==> src/rtl/sensor_scan_adc.sv <==
// Round-robin three-channel scanner for an MCP3008-style 10-bit SPI ADC.
// Commits each channel's code to its sensor register, flags rail-stuck codes and pulses sen_valid per scan.
module sensor_scan_adc #(
  parameter int CH_1     = 0,
  parameter int CH_2     = 1,
  parameter int CH_3     = 2,
  parameter int SCAN_GAP = 16
) (
  input  logic        clk_16ms,
  input  logic        rst,
  input  logic        enable,
  input  logic        adc_miso,
  output logic        adc_cs_n,
  output logic        adc_sclk,
  output logic        adc_mosi,
  output logic [15:0] sen_1,
  output logic [15:0] sen_2,
  output logic [15:0] sen_3,
  output logic [2:0]  sen_fault,
  output logic        sen_valid,
  output logic        busy
);

  typedef enum logic [2:0] {
    S_IDLE  = 3'd0,
    S_SETUP = 3'd1,
    S_SHIFT = 3'd2,
    S_END   = 3'd3,
    S_GAP   = 3'd4
  } state_t;

  localparam logic [2:0]  CH1_IDX = 3'(CH_1);
  localparam logic [2:0]  CH2_IDX = 3'(CH_2);
  localparam logic [2:0]  CH3_IDX = 3'(CH_3);
  localparam logic [15:0] GAP_LAST = 16'(SCAN_GAP - 1);

  state_t      state_r, state_s;
  logic [4:0]  k_r, k_s;
  logic [1:0]  ptr_r, ptr_s;
  logic        end_r, end_s;
  logic [15:0] gap_r, gap_s;
  logic [9:0]  shreg_r;
  logic [2:0]  ch_s;
  logic        cs_n_s, sclk_s, mosi_s, valid_s, busy_s;

  // A code pinned at either rail indicates an open or shorted sensor.
  function automatic logic rail_fault(input logic [9:0] code);
    return (code == 10'h000) || (code == 10'h3FF);
  endfunction

  // Next-state, counters and next values of the registered SPI/status outputs.
  always_comb begin
    state_s = state_r;
    k_s     = k_r;
    ptr_s   = ptr_r;
    end_s   = end_r;
    gap_s   = gap_r;
    case (state_r)
      S_IDLE: begin
        if (enable) begin
          state_s = S_SETUP;
          ptr_s   = 2'd1;
        end else begin
          state_s = S_IDLE;
        end
      end
      S_SETUP: begin
        state_s = S_SHIFT;
        k_s     = 5'd0;
      end
      S_SHIFT: begin
        if (k_r == 5'd31) begin
          state_s = S_END;
          end_s   = 1'b0;
        end else begin
          k_s = k_r + 5'd1;
        end
      end
      S_END: begin
        if (!end_r) begin
          end_s = 1'b1;
        end else if (ptr_r != 2'd3) begin
          ptr_s   = ptr_r + 2'd1;
          state_s = S_SETUP;
        end else begin
          state_s = S_GAP;
          gap_s   = 16'd0;
        end
      end
      S_GAP: begin
        if (gap_r == GAP_LAST) begin
          if (enable) begin
            state_s = S_SETUP;
            ptr_s   = 2'd1;
          end else begin
            state_s = S_IDLE;
          end
        end else begin
          gap_s = gap_r + 16'd1;
        end
      end
      default: begin
        state_s = S_IDLE;
      end
    endcase

    case (ptr_s)
      2'd1:    ch_s = CH1_IDX;
      2'd2:    ch_s = CH2_IDX;
      2'd3:    ch_s = CH3_IDX;
      default: ch_s = CH1_IDX;
    endcase

    cs_n_s  = !((state_s == S_SETUP) || (state_s == S_SHIFT));
    sclk_s  = (state_s == S_SHIFT) && k_s[0];
    valid_s = (state_s == S_GAP) && (state_r == S_END);
    busy_s  = (state_s != S_IDLE);

    // Command bits per period: start, single-ended, D2, D1, D0, then zeros.
    if (state_s == S_SETUP) begin
      mosi_s = 1'b1;
    end else if (state_s == S_SHIFT) begin
      case (k_s[4:1])
        4'd0:    mosi_s = 1'b1;
        4'd1:    mosi_s = 1'b1;
        4'd2:    mosi_s = ch_s[2];
        4'd3:    mosi_s = ch_s[1];
        4'd4:    mosi_s = ch_s[0];
        default: mosi_s = 1'b0;
      endcase
    end else begin
      mosi_s = 1'b0;
    end
  end

  // State, counters and registered outputs.
  always_ff @(posedge clk_16ms or negedge rst) begin
    if (!rst) begin
      state_r   <= S_IDLE;
      k_r       <= 5'd0;
      ptr_r     <= 2'd1;
      end_r     <= 1'b0;
      gap_r     <= 16'd0;
      adc_cs_n  <= 1'b1;
      adc_sclk  <= 1'b0;
      adc_mosi  <= 1'b0;
      sen_valid <= 1'b0;
      busy      <= 1'b0;
    end else begin
      state_r   <= state_s;
      k_r       <= k_s;
      ptr_r     <= ptr_s;
      end_r     <= end_s;
      gap_r     <= gap_s;
      adc_cs_n  <= cs_n_s;
      adc_sclk  <= sclk_s;
      adc_mosi  <= mosi_s;
      sen_valid <= valid_s;
      busy      <= busy_s;
    end
  end

  // MISO capture on rising SCLK for periods 7..16, then commit on entry to END.
  always_ff @(posedge clk_16ms or negedge rst) begin
    if (!rst) begin
      shreg_r   <= 10'd0;
      sen_1     <= 16'd0;
      sen_2     <= 16'd0;
      sen_3     <= 16'd0;
      sen_fault <= 3'b000;
    end else if (state_r == S_SHIFT) begin
      if (!k_r[0] && (k_r >= 5'd12)) begin
        shreg_r <= {shreg_r[8:0], adc_miso};
      end
      if (k_r == 5'd31) begin
        case (ptr_r)
          2'd1: begin
            sen_1        <= {6'b000000, shreg_r};
            sen_fault[0] <= rail_fault(shreg_r);
          end
          2'd2: begin
            sen_2        <= {6'b000000, shreg_r};
            sen_fault[1] <= rail_fault(shreg_r);
          end
          2'd3: begin
            sen_3        <= {6'b000000, shreg_r};
            sen_fault[2] <= rail_fault(shreg_r);
          end
          default: begin
            sen_1 <= sen_1;
          end
        endcase
      end
    end
  end

endmodule

==> config.mk <==
export PLATFORM = ihp-sg13g2
export DESIGN_NAME = sensor_scan_adc
export DESIGN_NICKNAME = d
export VERILOG_FILES = /design/src/rtl/sensor_scan_adc.sv
export SDC_FILE = /design/constraint.sdc
export NUM_CORES = 1
export LEC_CHECK = 0
export BUFFER_PORTS_ARGS = -buffer_cell sg13g2_buf_2
export CAP_MARGIN = 10
export CELL_PAD_IN_SITES_DETAIL_PLACEMENT = 1
export CELL_PAD_IN_SITES_GLOBAL_PLACEMENT = 1
export CORE_MARGIN = 20
export CORE_UTILIZATION = 40
export CTS_BUF_LIST = sg13g2_buf_2 sg13g2_buf_4 sg13g2_buf_8
export CTS_CLUSTER_SIZE = 5
export DETAILED_ROUTE_END_ITERATION = 8
export HOLD_SLACK_MARGIN = 0.1
export PLACE_DENSITY_LB_ADDON = 0.1
export RECOVER_POWER = 50
export SLEW_MARGIN = 30
export SYNTH_ARGS = -nofsm -noshare
export SYNTH_HDL_FRONTEND = slang
export SYNTH_SLANG_ARGS = --single-unit
export TNS_END_PERCENT = 1
==> constraint.sdc <==
create_clock -name clk_16ms -period 1.9 [get_ports clk_16ms]
set_clock_uncertainty 0.05 [all_clocks]
set_input_delay 0.095 -clock clk_16ms [delete_from_list [all_inputs] [get_ports clk_16ms]]
set_output_delay 0.095 -clock clk_16ms [all_outputs]
set_load 0.1 [all_outputs]
Yosys cells after proc, flatten, opt, wreduce, memory -nomap -nowiden
Index checks and enable logic that the tools add are counted.

Add/sub/neg operators: 3. Multiply operators: 0. Divide/modulo/power cells: 0. $lt $le $gt $ge: 1. Equal/unequal tests: 24. Shift-type cells: 0. Mux-type cells: 23. Bitwise logic cells: 0. Reduce and logical (&&, ||, !) cells: 20.

Operators with widths (count): 16-bit 2-to-1 mux (3); 16-bit case mux with 2 select lines (1); 16-bit by 1-bit adder with 16-bit output (second input constant) (1); 16-bit by 4-bit equality test with 1-bit output (second input constant) (1); 3-bit case mux with 5 select lines (1); 3-bit 2-to-1 mux (4); 10-bit equality test (second input constant) (1); 10-bit logical NOT (1); 2-bit != test (second input constant) (5); 5-bit case mux with 2 select lines (1); 3-bit by 2-bit equality test with 1-bit output (second input constant) (3); 3-bit AND reduction (3); 2-bit equality test (second input constant) (4); 4-bit by 2-bit equality test with 1-bit output (second input constant) (2); 2-bit 2-to-1 mux (4); 3-bit by 1-bit equality test with 1-bit output (second input constant) (2); 3-bit equality test (second input constant) (2); 2-bit case mux with 3 select lines (1); 5-bit by 1-bit adder with 5-bit output (second input constant) (1); 5-bit equality test (second input constant) (1); 5-bit by 4-bit >= comparator with 1-bit output (second input constant) (1); 5-bit 2-to-1 mux (1); 4-bit by 1-bit equality test with 1-bit output (second input constant) (1); 4-bit by 3-bit equality test with 1-bit output (second input constant) (1); 16 further kinds (25).

Flip-flop bits (word level): 75. Latch bits: 0. RAM bits: 0. Bits in read-only memories: 0. Output and inout port bits: 56. Logic and storage cells: 88. Memories kept: 0.

Logic depth before layout (Yosys ltp)
Gate-level depths: netlist (run 1).

Depth in word-level cells: 9. Mapped depth: 8. Gate-level depth less buffers: 7.

Worst setup path after synthesis (run 1)
OpenSTA, ideal clock, no wires.

Path type: register -> register. Start point: register k_r[0]. End point: register sen_3[1]. Library setup time: 0.126 ns. Data arrival time: 1.102 ns. Required time: 1.724 ns. Setup slack: 0.622 ns. Stages on the path, launching flop included: 6. Path through: dfrbpq_1 -> and4_1 -> nand4_1 -> nor2_1 -> buf_4 -> mux2_1.

Word-level cells in the longest chain between the ends: 2.

RTL lines: from (decl) (RTL line 38) `logic [4:0] k_r, k_s;`; from (signal assigned) (RTL line 151) `k_r <= k_s;`; 5-bit equality test (RTL line 175) `if (k_r == 5'd31) begin`; 3-bit AND reduction (no source line); to (signal assigned) (RTL line 186) `sen_3 <= {6'b000000, shreg_r};`; to (decl) (RTL line 18) `output logic [15:0] sen_3,`.

No other way between the ends. A chain may end at the register's enable or synchronous reset.

Worst setup path after layout (run 1)
Start point: register k_r[0]. End point: register sen_1[5].

Word-level cells in the longest chain between the ends: 2.

RTL lines: 5-bit equality test (RTL line 175); 3-bit AND reduction (no source line); to (signal assigned) (RTL line 178) `sen_1 <= {6'b000000, shreg_r};`; to (signal assigned) (RTL line 190) `sen_1 <= sen_1;`; to (decl) (RTL line 16) `output logic [15:0] sen_1,`.

No other way between the ends.

==> reports/qor.json, run 1 <==
{
  "run_status": {"value": "finished, violations left"},
  "failed_checks": {"value": "fanout limit"},
  "hold_class": {"value": "flop to flop"},
  "die_h": {"value": 164, "unit": "µm"},
  "fp.dieW": {"value": 164, "unit": "µm"},
  "power.density_cell_area": {"value": 601, "unit": "mW/mm²"},
  "postSynthRegisterBits": {"value": 75},
  "crit_path_max_fanout": {"value": 8},
  "initial_utilization": {"value": 41.1, "unit": "%"},
  "seq_power_share": {"value": 57.6, "unit": "%"},
  "summed_instance_area_of_the_synthesized_netlist": {"value": 0.00615, "unit": "mm²"},
  "dpl.hpwl": {"value": 8.09, "unit": "mm"},
  "clk_latency": {"value": 0.33, "unit": "ns"},
  "worstPathRequired": {"value": 2.06, "unit": "ns"},
  "p_switching": {"value": 1.02, "unit": "mW"},
  "cell_at_the_root_of_the_clock_tree": {"value": "buf_4"},
  "min_period_over_period": {"value": 84.9, "unit": "%"},
  "worst_slew_pin_slew": {"value": 0.435, "unit": "ns"},
  "floorplan.tapcells": {"value": 0},
  "cts_made_buffers": {"value": 17},
  "p_clk_share": {"value": 25.2, "unit": "%"},
  "grt_max_degree": {"value": 17},
  "via_per_inst": {"value": 6.02},
  "synthesis.area_per_instance": {"value": 20.5, "unit": "µm²"},
  "final_max_slew_viol_count": {"value": 0},
  "cts-resized-gates": {"value": 0},
  "stdcell_area": {"value": 0.00698, "unit": "mm²"},
  "whs": {"value": 0.264, "unit": "ns"},
  "end_kind": {"value": "flop"},
  "clock.fmax": {"value": 0.620, "unit": "GHz"},
  "power_frac_comb": {"value": 17.1, "unit": "%"},
  "number_of_hold_violations_in_the_final_report": {"value": 0},
  "worst_setup_hold_path_clk_slew": {"value": 0.04, "unit": "ns"},
  "fanout_violations": {"value": 1},
  "core_area": {"value": 0.0150, "unit": "mm²"},
  "detailroute.via_count": {"value": 2283},
  "setup_violations": {"value": 0},
  "tritoncts": {"value": "done"},
  "grt_util_all_layers": {"value": 5.66, "unit": "%"},
  "antennaDiodeCount": {"value": 0},
  "drc_violations_left": {"value": 0},
  "aggregate_routed_wire_length": {"value": 10.7, "unit": "mm"},
  "critical_path_arrival": {"value": 1.78, "unit": "ns"},
  "internal_power": {"value": 3.18, "unit": "mW"},
  "crit_path_start_kind": {"value": "flop"},
  "layout.cells.non_filler": {"value": 379},
  "number_of_primary_i_o_pins": {"value": 60},
  "number_of_global_route_vias_before_repair": {"value": 2523},
  "antenna_violations_before_repair": {"value": 0},
  "fin_crit": {"value": 1.61, "unit": "ns"},
  "critical_path_class": {"value": "flop to flop"},
  "first_iter_violations": {"value": 88},
  "finalSetupTns": {"value": 0, "unit": "ns"},
  "final_layout_size_suffix_gt1_share": {"value": 5.80, "unit": "%"},
  "yosysUniqueCellTypes": {"value": 28},
  "global_route.overflow_total": {"value": 0},
  "die_area": {"value": 0.0269, "unit": "mm²"},
  "ys.warnings.count": {"value": 1},
  "placementRows": {"value": 32},
  "numPlacedInstances": {"value": 354},
  "drt.antenna.violating_nets": {"value": 0},
  "total_leakage_power": {"value": 504, "unit": "nW"},
  "synthFlopType": {"value": "dfrbpq_1"},
  "grt_pass1_wl": {"value": 16.9, "unit": "mm"},
  "postCtsSetupBuffers": {"value": 0},
  "cts_sinks": {"value": 75},
  "gp_weighted_congestion": {"value": 0.486},
  "portBuffers": {"value": 41},
  "post_drt_wl_per_cell": {"value": 28.3, "unit": "µm"},
  "h_tree_levels": {"value": 4},
  "detailed_place.area": {"value": 0.00659, "unit": "mm²"},
  "count_of_tritonroute_iterations_in_the_first_routing_pass": {"value": 4},
  "power_switching_share": {"value": 24.3, "unit": "%"},
  "ir_drop": {"value": 0.00756, "unit": "V"},
  "clock_tree.buffer_depth": {"value": 2},
  "p_total": {"value": 4.20, "unit": "mW"},
  "timing.max_cap.violations": {"value": 0},
  "area_growth_syn_to_layout": {"value": 13.5, "unit": "%"},
  "count_of_nets_after_finishing": {"value": 380},
  "seq_area_frac_synth": {"value": 59.7, "unit": "%"},
  "rsz0062_at_grt": {"value": "false"},
  "slew_headroom": {"value": 82.7, "unit": "%"},
  "netlist_instances": {"value": 300}
}
[power groups by stage]
stage / Sequential, mW / Combinational [mW] / Clock [mW]
after floorplan: 2.52 / 0.493 / 0
after global placement: 2.44 / 0.730 / 0
after detailed placement: 2.44 / 0.739 / 0
after CTS: 2.42 / 0.745 / 1.09
after global routing: 2.43 / 0.804 / 1.15
final: 2.42 / 0.720 / 1.06
[layout make-up]
cell class / count / area [µm²]
fill: 975 / 8000
sequential: 75 / 3670
multi-input combinational: 183 / 2150
timing repair buffer: 68 / 541
clock buffer: 17 / 392
tie: 18 / 131
inverter: 13 / 70.8
clock inverter: 5 / 27.2
[cell usage after synthesis, types with 4 or more instances]
cell / n / area, µm²
nand2_1: 11 / 79.8
nand4_1: 7 / 76.2
inv_1: 13 / 70.8
xnor2_1: 5 / 72.6
nor4_1: 11 / 120
buf_1: 21 / 152
nand3_1: 17 / 154
a22oi_1: 4 / 43.4
a21oi_1: 10 / 90.7
mux2_1: 45 / 816
nand3b_1: 5 / 63.5
nor2_1: 25 / 181
xor2_1: 5 / 72.6
dfrbpq_1: 75 / 3670
and4_1: 4 / 58.1
o21ai_1: 16 / 145
[registers in the layout, indices dropped and copies added, names as in the netlist]
register / count
busy: 1
end_r: 1
shreg_r: 10
k_r: 5
sen_fault: 3
adc_sclk: 1
sen_3: 10
sen_valid: 1
ptr_r: 2
sen_1: 10
state_r: 3
gap_r: 16
sen_2: 10
adc_mosi: 1
adc_cs_n: 1
[stage by stage]
stage | utilization (%) | setup slack (ns)
after global routing | 46.6 | 0.148
after detailed placement | 44.0 | 0.299
after floorplan | - | 0.622
final | 46.6 | 0.287
after CTS | 47.1 | 0.283
after global placement | 44.0 | 0.369
[kinds of logic (layout without fill, tap and decap cells)]
kind of cell,count (synthesis),count (layout),share of synthesized area [%]
and+or+nand+nor,98,98,14.8
DFF,75,75,59.7
muxes,45,45,13.3
buffers and inverters,41,103,5.16
AOI/OAI and AO/OA,30,30,4.54
xor gates and xnor gates,10,10,2.36
other,1,18,0.118
[path summary, 6_finish.rpt]
path	slack [ns]	to	startpoint	cells after the start
hold / removal	0.26	sen_1[7]	sen_1[7]	1
setup / recovery	0.29	sen_1[5]	k_r[0]	5
min in group asynchronous	0.40	sen_valid	rst	2
max in group asynchronous	0.88	k_r[2]	rst	4
setup reg to reg	0.29	sen_1[5]	k_r[0]	5
hold reg to reg	0.26	sen_1[7]	sen_1[7]	1
[layout by cell type, fill, tap and decap left out, drive strengths merged, types with 5 or more instances in the layout]
master and instances:
a21oi 10, buf 82, dfrbpq 75, inv 18
mux2 45, nand2 11, nand3 17, nand3b 5
nand4 7, nor2 27, nor4 11, o21ai 16
tielo 18, xnor2 5, xor2 5
[layer usage]
metal,GRT usage (%),vias up,part of all wire (%),wire length (µm)
Metal3,9.35,3,46,4970
Metal2,13.8,1048,54,5750
Metal1,-,1232,-,-
Metal5,0,-,0,0
Metal4,0,0,0.12,13
[critical path, stage by stage, from the launching register on]
cell,delay (ns)
dfrbpq_1,0.26
and4_1,0.22
nand4_1,0.24
nand3b_1,0.28
buf_1,0.27
mux2_1,0.18
[timing repair]
action	in CTS	in global routing
endpoints found under the hold margin	7	0
setup endpoints to repair	0	0
hold buffers	3	0
Note: power is estimated with default switching activity, not from simulation.
==> run 2, diff against run 1 <==
- clock period: 1.9 -> 1.5 ns (I/O delays scaled with it)
==> reports/qor.json, run 2 (synthesis gave the netlist of run 1 again) <==
{
  "h_tree_levels": {"value": 4},
  "aggregate_routed_wire_length": {"value": 11.0, "unit": "mm"},
  "worst_slew_pin_slew": {"value": 0.428, "unit": "ns"},
  "cts_sinks": {"value": 75},
  "core_area": {"value": 0.0150, "unit": "mm²"},
  "flop2flop_setup_slack": {"value": 0.09, "unit": "ns"},
  "metal2Wirelength": {"value": 6.11, "unit": "mm"},
  "crit_path_max_fanout": {"value": 5},
  "final_max_slew_viol_count": {"value": 0},
  "clk_latency": {"value": 0.33, "unit": "ns"},
  "critical_path_class": {"value": "flop to flop"},
  "worstPathRequired": {"value": 1.65, "unit": "ns"},
  "drc_violations_left": {"value": 0},
  "hold_class": {"value": "input port to flop"},
  "hold-path-cell-count": {"value": 3},
  "floorplan.tapcells": {"value": 0},
  "detailroute.via_count": {"value": 2316},
  "most-common-layout-cells": {"value": "dfrbpq_1, buf_1, mux2_1"},
  "grt_util_all_layers": {"value": 5.81, "unit": "%"},
  "slew_headroom": {"value": 82.9, "unit": "%"},
  "cp_slowest_cell": {"value": "dfrbpq_1"},
  "clock.fmax": {"value": 0.711, "unit": "GHz"},
  "multi_input_area": {"value": 0.00215, "unit": "mm²"},
  "regToRegStartpoint": {"value": "gap_r[2]"},
  "largest_register_ffs": {"value": 16},
  "crit_path_cell_trace": {"value": "and4_1 > nand4_1 > a21oi_1 > nor2_1 > inv_1 > a22oi_1 > o21ai_1"},
  "dpl.hpwl": {"value": 8.55, "unit": "mm"},
  "initial_utilization": {"value": 41.1, "unit": "%"},
  "global_route.overflow_total": {"value": 0},
  "worst_setup_hold_path_clk_slew": {"value": 0.03, "unit": "ns"},
  "final_layout_size_suffix_gt1_share": {"value": 9.23, "unit": "%"},
  "critPathMaxStageDelay": {"value": 0.23, "unit": "ns"},
  "gp_weighted_congestion": {"value": 0.490},
  "timing.max_cap.violations": {"value": 0},
  "hp-start": {"value": "adc_miso"},
  "fin_crit": {"value": 1.41, "unit": "ns"},
  "antenna_violations_before_repair": {"value": 0},
  "area_growth_syn_to_layout": {"value": 15.3, "unit": "%"},
  "setup_violations": {"value": 0},
  "regArea": {"value": 0.00367, "unit": "mm²"},
  "n_fill_cell": {"value": 972},
  "critical_path_arrival": {"value": 1.55, "unit": "ns"},
  "fp.dieW": {"value": 164, "unit": "µm"},
  "via_per_inst": {"value": 5.94},
  "ir_drop": {"value": 0.00904, "unit": "V"},
  "die_area": {"value": 0.0269, "unit": "mm²"},
  "layout.cells.most_common": {"value": "dfrbpq_1"},
  "power.density_cell_area": {"value": 754, "unit": "mW/mm²"},
  "registers.top_by_ff_count": {"value": "gap_r"},
  "tritoncts": {"value": "done"},
  "number_of_primary_i_o_pins": {"value": 60},
  "layout.cells.non_filler": {"value": 390},
  "min_period_over_period": {"value": 93.8, "unit": "%"},
  "grt_pass1_wl": {"value": 17.5, "unit": "mm"},
  "postCtsSetupBuffers": {"value": 0},
  "run_status": {"value": "finished, violations left"},
  "placementRows": {"value": 32},
  "antennaDiodeCount": {"value": 0},
  "portBuffers": {"value": 41},
  "number_of_global_route_vias_before_repair": {"value": 2612},
  "first_iter_violations": {"value": 95},
  "total_leakage_power": {"value": 498, "unit": "nW"},
  "die_h": {"value": 164, "unit": "µm"},
  "wl_metal3": {"value": 4.87, "unit": "mm"},
  "numPlacedInstances": {"value": 365},
  "end_kind": {"value": "flop"},
  "rsz0062_at_grt": {"value": "true"},
  "share_of_the_core_filled_with_cells": {"value": 47.4, "unit": "%"},
  "drt.antenna.violating_nets": {"value": 0},
  "grt_max_degree": {"value": 17},
  "worst_r2r_path_depth": {"value": 7},
  "fanout_violations": {"value": 1},
  "capture_endpoint_of_the_worst_hold_path": {"value": "shreg_r[0]"},
  "crit-reg2reg-capture": {"value": "adc_mosi"},
  "post_drt_wl_per_cell": {"value": 28.2, "unit": "µm"},
  "cell_at_the_root_of_the_clock_tree": {"value": "buf_4"},
  "failed_checks": {"value": "fanout limit"},
  "crit_path_start_kind": {"value": "flop"},
  "count_of_tritonroute_iterations_in_the_first_routing_pass": {"value": 3},
  "cts_made_buffers": {"value": 17},
  "metal4RoutedLength": {"value": 4, "unit": "µm"},
  "clock_tree.buffer_depth": {"value": 2},
  "number_of_hold_violations_in_the_final_report": {"value": 0},
  "count_of_nets_after_finishing": {"value": 391}
}
## run 2: cell types whose count changed in the layout (fill, tap and decap cells not counted)
cell,before,now
buf_1,62,61
nor2_1,26,25
and3_1,1,0
buf_4,1,2
buf_2,2,13
and3_2,0,1
nor2_2,1,2
## run 2: routing by layer
metal	up-vias	global-route usage (%)	part of all wire, %
Metal1	1253	-	-
Metal2	1060	14.9	56
Metal3	3	9.00	44
Metal4	0	0	0.036
Metal5	-	0	0
## run 2: cell type report
cell class	count	area share, %
inverter	13	0.997
tie	18	1.84
timing repair buffer	79	9.13
sequential	75	51.8
clock buffer	17	5.52
clock inverter	5	0.384
multi-input combinational	183	30.3
## run 2: per-stage QoR
step | cell area, µm² | setup TNS, ns | setup slack [ns] | power (mW) | hold WS (ns)
detailed placement | 6690 | 0 | 0.0699 | 4.05 | 0.230
finish | 7090 | 0 | 0.0934 | 5.35 | 0.254
CTS | 7150 | 0 | 0.0531 | 5.41 | 0.254
floorplan | 6270 | 0 | 0.222 | 3.82 | 0.122
global placement | 6690 | 0 | 0.0987 | 4.03 | 0.227
global route | 7090 | -0.0451 | -0.0375 | 5.57 | 0.238
## run 2: timing repair
action                                  4_1_cts  5_1_grt
endpoints found under the setup margin        0        9
gates resized for setup                       0        1
endpoints found under the hold margin        11        0
hold buffers                                  3        0
## run 2: where the power goes
| part | switching [mW] | internal, mW |
|---|---|---|
| combinational | 0.673 | 0.278 |
| clock | 0.525 | 0.812 |
| sequential | 0.0960 | 2.96 |
| total | 1.29 | 4.05 |
## run 2: how the worst max path moves through the flow
| stage | start | end |
|---|---|---|
| finish | gap_r[2] | adc_mosi |
| global route | gap_r[7] | adc_mosi |
| detailed placement | gap_r[7] | gap_r[14] |
| global placement | gap_r[7] | gap_r[11] |
| CTS | gap_r[2] | gap_r[14] |
| floorplan | k_r[0] | sen_3[1] |
## run 2: critical path: cells and delay by family, from the launching register on
kind | cells | cell delay, ns
buffers and inverters | 1 | 0.07
AND/OR/NAND/NOR | 3 | 0.59
AO/OA/AOI/OAI | 3 | 0.34
flip-flops | 1 | 0.23
==> run 3, diff against run 2 <==
- CORE_UTILIZATION: 40 -> 45
==> reports/qor.json, run 3 (synthesis gave the netlist of run 1 again) <==
{
  "global_route.overflow_total": {"value": 0},
  "crit_path_max_fanout": {"value": 8},
  "core_area": {"value": 0.0132, "unit": "mm²"},
  "fanout_violations": {"value": 1},
  "worst_setup_hold_path_clk_slew": {"value": 0.03, "unit": "ns"},
  "min_period_over_period": {"value": 91.7, "unit": "%"},
  "aggregate_routed_wire_length": {"value": 10.7, "unit": "mm"},
  "whs": {"value": 0.255, "unit": "ns"},
  "end_kind": {"value": "flop"},
  "p_total": {"value": 5.35, "unit": "mW"},
  "final_max_slew_viol_count": {"value": 0},
  "count_of_tritonroute_iterations_in_the_first_routing_pass": {"value": 4},
  "antennaDiodeCount": {"value": 0},
  "count_of_nets_after_finishing": {"value": 395},
  "stdcell_area": {"value": 0.00716, "unit": "mm²"},
  "failed_checks": {"value": "fanout limit"},
  "clk_latency": {"value": 0.33, "unit": "ns"},
  "worstPathRequired": {"value": 1.64, "unit": "ns"},
  "cts_made_buffers": {"value": 17},
  "setup_ws_post_layout": {"value": 0.124, "unit": "ns"},
  "critical_path_arrival": {"value": 1.52, "unit": "ns"},
  "total_leakage_power": {"value": 382, "unit": "nW"},
  "placementRows": {"value": 30},
  "dpl.hpwl": {"value": 8.20, "unit": "mm"},
  "initial_utilization": {"value": 46.5, "unit": "%"},
  "detailed_place.area": {"value": 0.00673, "unit": "mm²"},
  "drt.antenna.violating_nets": {"value": 0},
  "drc_violations_left": {"value": 0},
  "registers.top_by_ff_count": {"value": "gap_r"},
  "cts_sinks": {"value": 75},
  "grt_util_all_layers": {"value": 6.29, "unit": "%"},
  "critical_path_class": {"value": "flop to flop"},
  "run_status": {"value": "finished, violations left"},
  "cell_at_the_root_of_the_clock_tree": {"value": "buf_4"},
  "area_growth_syn_to_layout": {"value": 16.4, "unit": "%"},
  "layout.cells.most_common": {"value": "dfrbpq_1"},
  "clock.fmax": {"value": 0.727, "unit": "GHz"},
  "post_drt_wl_per_cell": {"value": 27.1, "unit": "µm"},
  "dp_worst_setup_slack": {"value": 0.120, "unit": "ns"},
  "slew_headroom": {"value": 82.9, "unit": "%"},
  "detailroute.via_count": {"value": 2348},
  "fin_crit": {"value": 1.38, "unit": "ns"},
  "share_of_the_core_filled_with_cells": {"value": 54.1, "unit": "%"},
  "h_tree_levels": {"value": 4},
  "rsz0062_at_grt": {"value": "true"},
  "via_per_inst": {"value": 5.96},
  "die_h": {"value": 157, "unit": "µm"},
  "worst_slew_pin_slew": {"value": 0.429, "unit": "ns"},
  "flop2flop_setup_slack": {"value": 0.12, "unit": "ns"},
  "largest_register_ffs": {"value": 16},
  "grt_max_degree": {"value": 17},
  "most-common-layout-cells": {"value": "dfrbpq_1, buf_1, mux2_1"},
  "fp.dieW": {"value": 157, "unit": "µm"},
  "floorplan.tapcells": {"value": 0},
  "clock_tree.buffer_depth": {"value": 2},
  "portBuffers": {"value": 41},
  "number_of_hold_violations_in_the_final_report": {"value": 0},
  "number_of_global_route_vias_before_repair": {"value": 2658},
  "hold_class": {"value": "input port to flop"},
  "power.density_cell_area": {"value": 747, "unit": "mW/mm²"},
  "grt_pass1_wl": {"value": 17.2, "unit": "mm"},
  "first_iter_violations": {"value": 117},
  "antenna_violations_before_repair": {"value": 0},
  "final_layout_size_suffix_gt1_share": {"value": 11.7, "unit": "%"},
  "setup_violations": {"value": 0},
  "number_of_primary_i_o_pins": {"value": 60},
  "tritoncts": {"value": "done"},
  "crit_path_start_kind": {"value": "flop"},
  "die_area": {"value": 0.0246, "unit": "mm²"},
  "ir_drop": {"value": 0.00670, "unit": "V"},
  "gp_weighted_congestion": {"value": 0.531},
  "timing.max_cap.violations": {"value": 0}
}
[run 3: cell types whose count changed in the layout (fill, tap and decap cells not counted), sizes merged]
cell and delta:
buf +4
[run 3: final cells by class]
type                            instances  area, µm²
Clock inverter                          5       27.2
Clock buffer                           17        392
Sequential cell                        75       3670
Tie cell                               18        131
Timing Repair Buffer                   83        711
Fill cell                             844       6070
Inverter                               13       70.8
Multi-Input combinational cell        183       2150
[run 3: stage by stage]
stage / TNS [ns] / std cells
finish: 0 / 394
global route: -0.0900 / 394
CTS: 0 / 394
detailed placement: 0 / 369
global placement: 0 / 369
floorplan: 0 / 317
[run 3: critical path, cell delays in order, from the launching register on]
cell      delay [ns]
dfrbpq_1        0.22
and4_1          0.20
nand4_1         0.19
and3_1          0.21
buf_4           0.13
nand4_1         0.07
nand3b_1        0.10
o21ai_1         0.06
[run 3: timing repair]
action | in CTS | in global routing
gates resized for setup | 0 | 0
hold buffers | 3 | 0
setup buffers | 0 | 0
endpoints found under the setup margin | 0 | 7
hold endpoints to repair | 15 | 0
[run 3: path summary, 6_finish.rpt]
check | startpoint | to | cells past startpoint
max in group asynchronous | rst | sen_2[9] | 4
worst min register to register | sen_2[0] | sen_2[0] | 1
worst min-delay path | adc_miso | shreg_r[0] | 3
worst max register to register | gap_r[2] | gap_r[3] | 7
min in group asynchronous | rst | sen_2[5] | 2
worst max-delay path | gap_r[2] | gap_r[3] | 7
[run 3: power breakdown]
group	internal [mW]	switching (mW)	total [mW]
clock network	0.813	0.526	1.34
logic	0.276	0.691	0.967
registers	2.96	0.0802	3.04
[run 3: routing by layer]
layer   GRT usage [%]  vias up  wire length, µm
Metal4              0        0               13
Metal1              -     1257                -
Metal5              0        -                0
Metal2           15.3     1085             5750
Metal3           10.4        6             4940
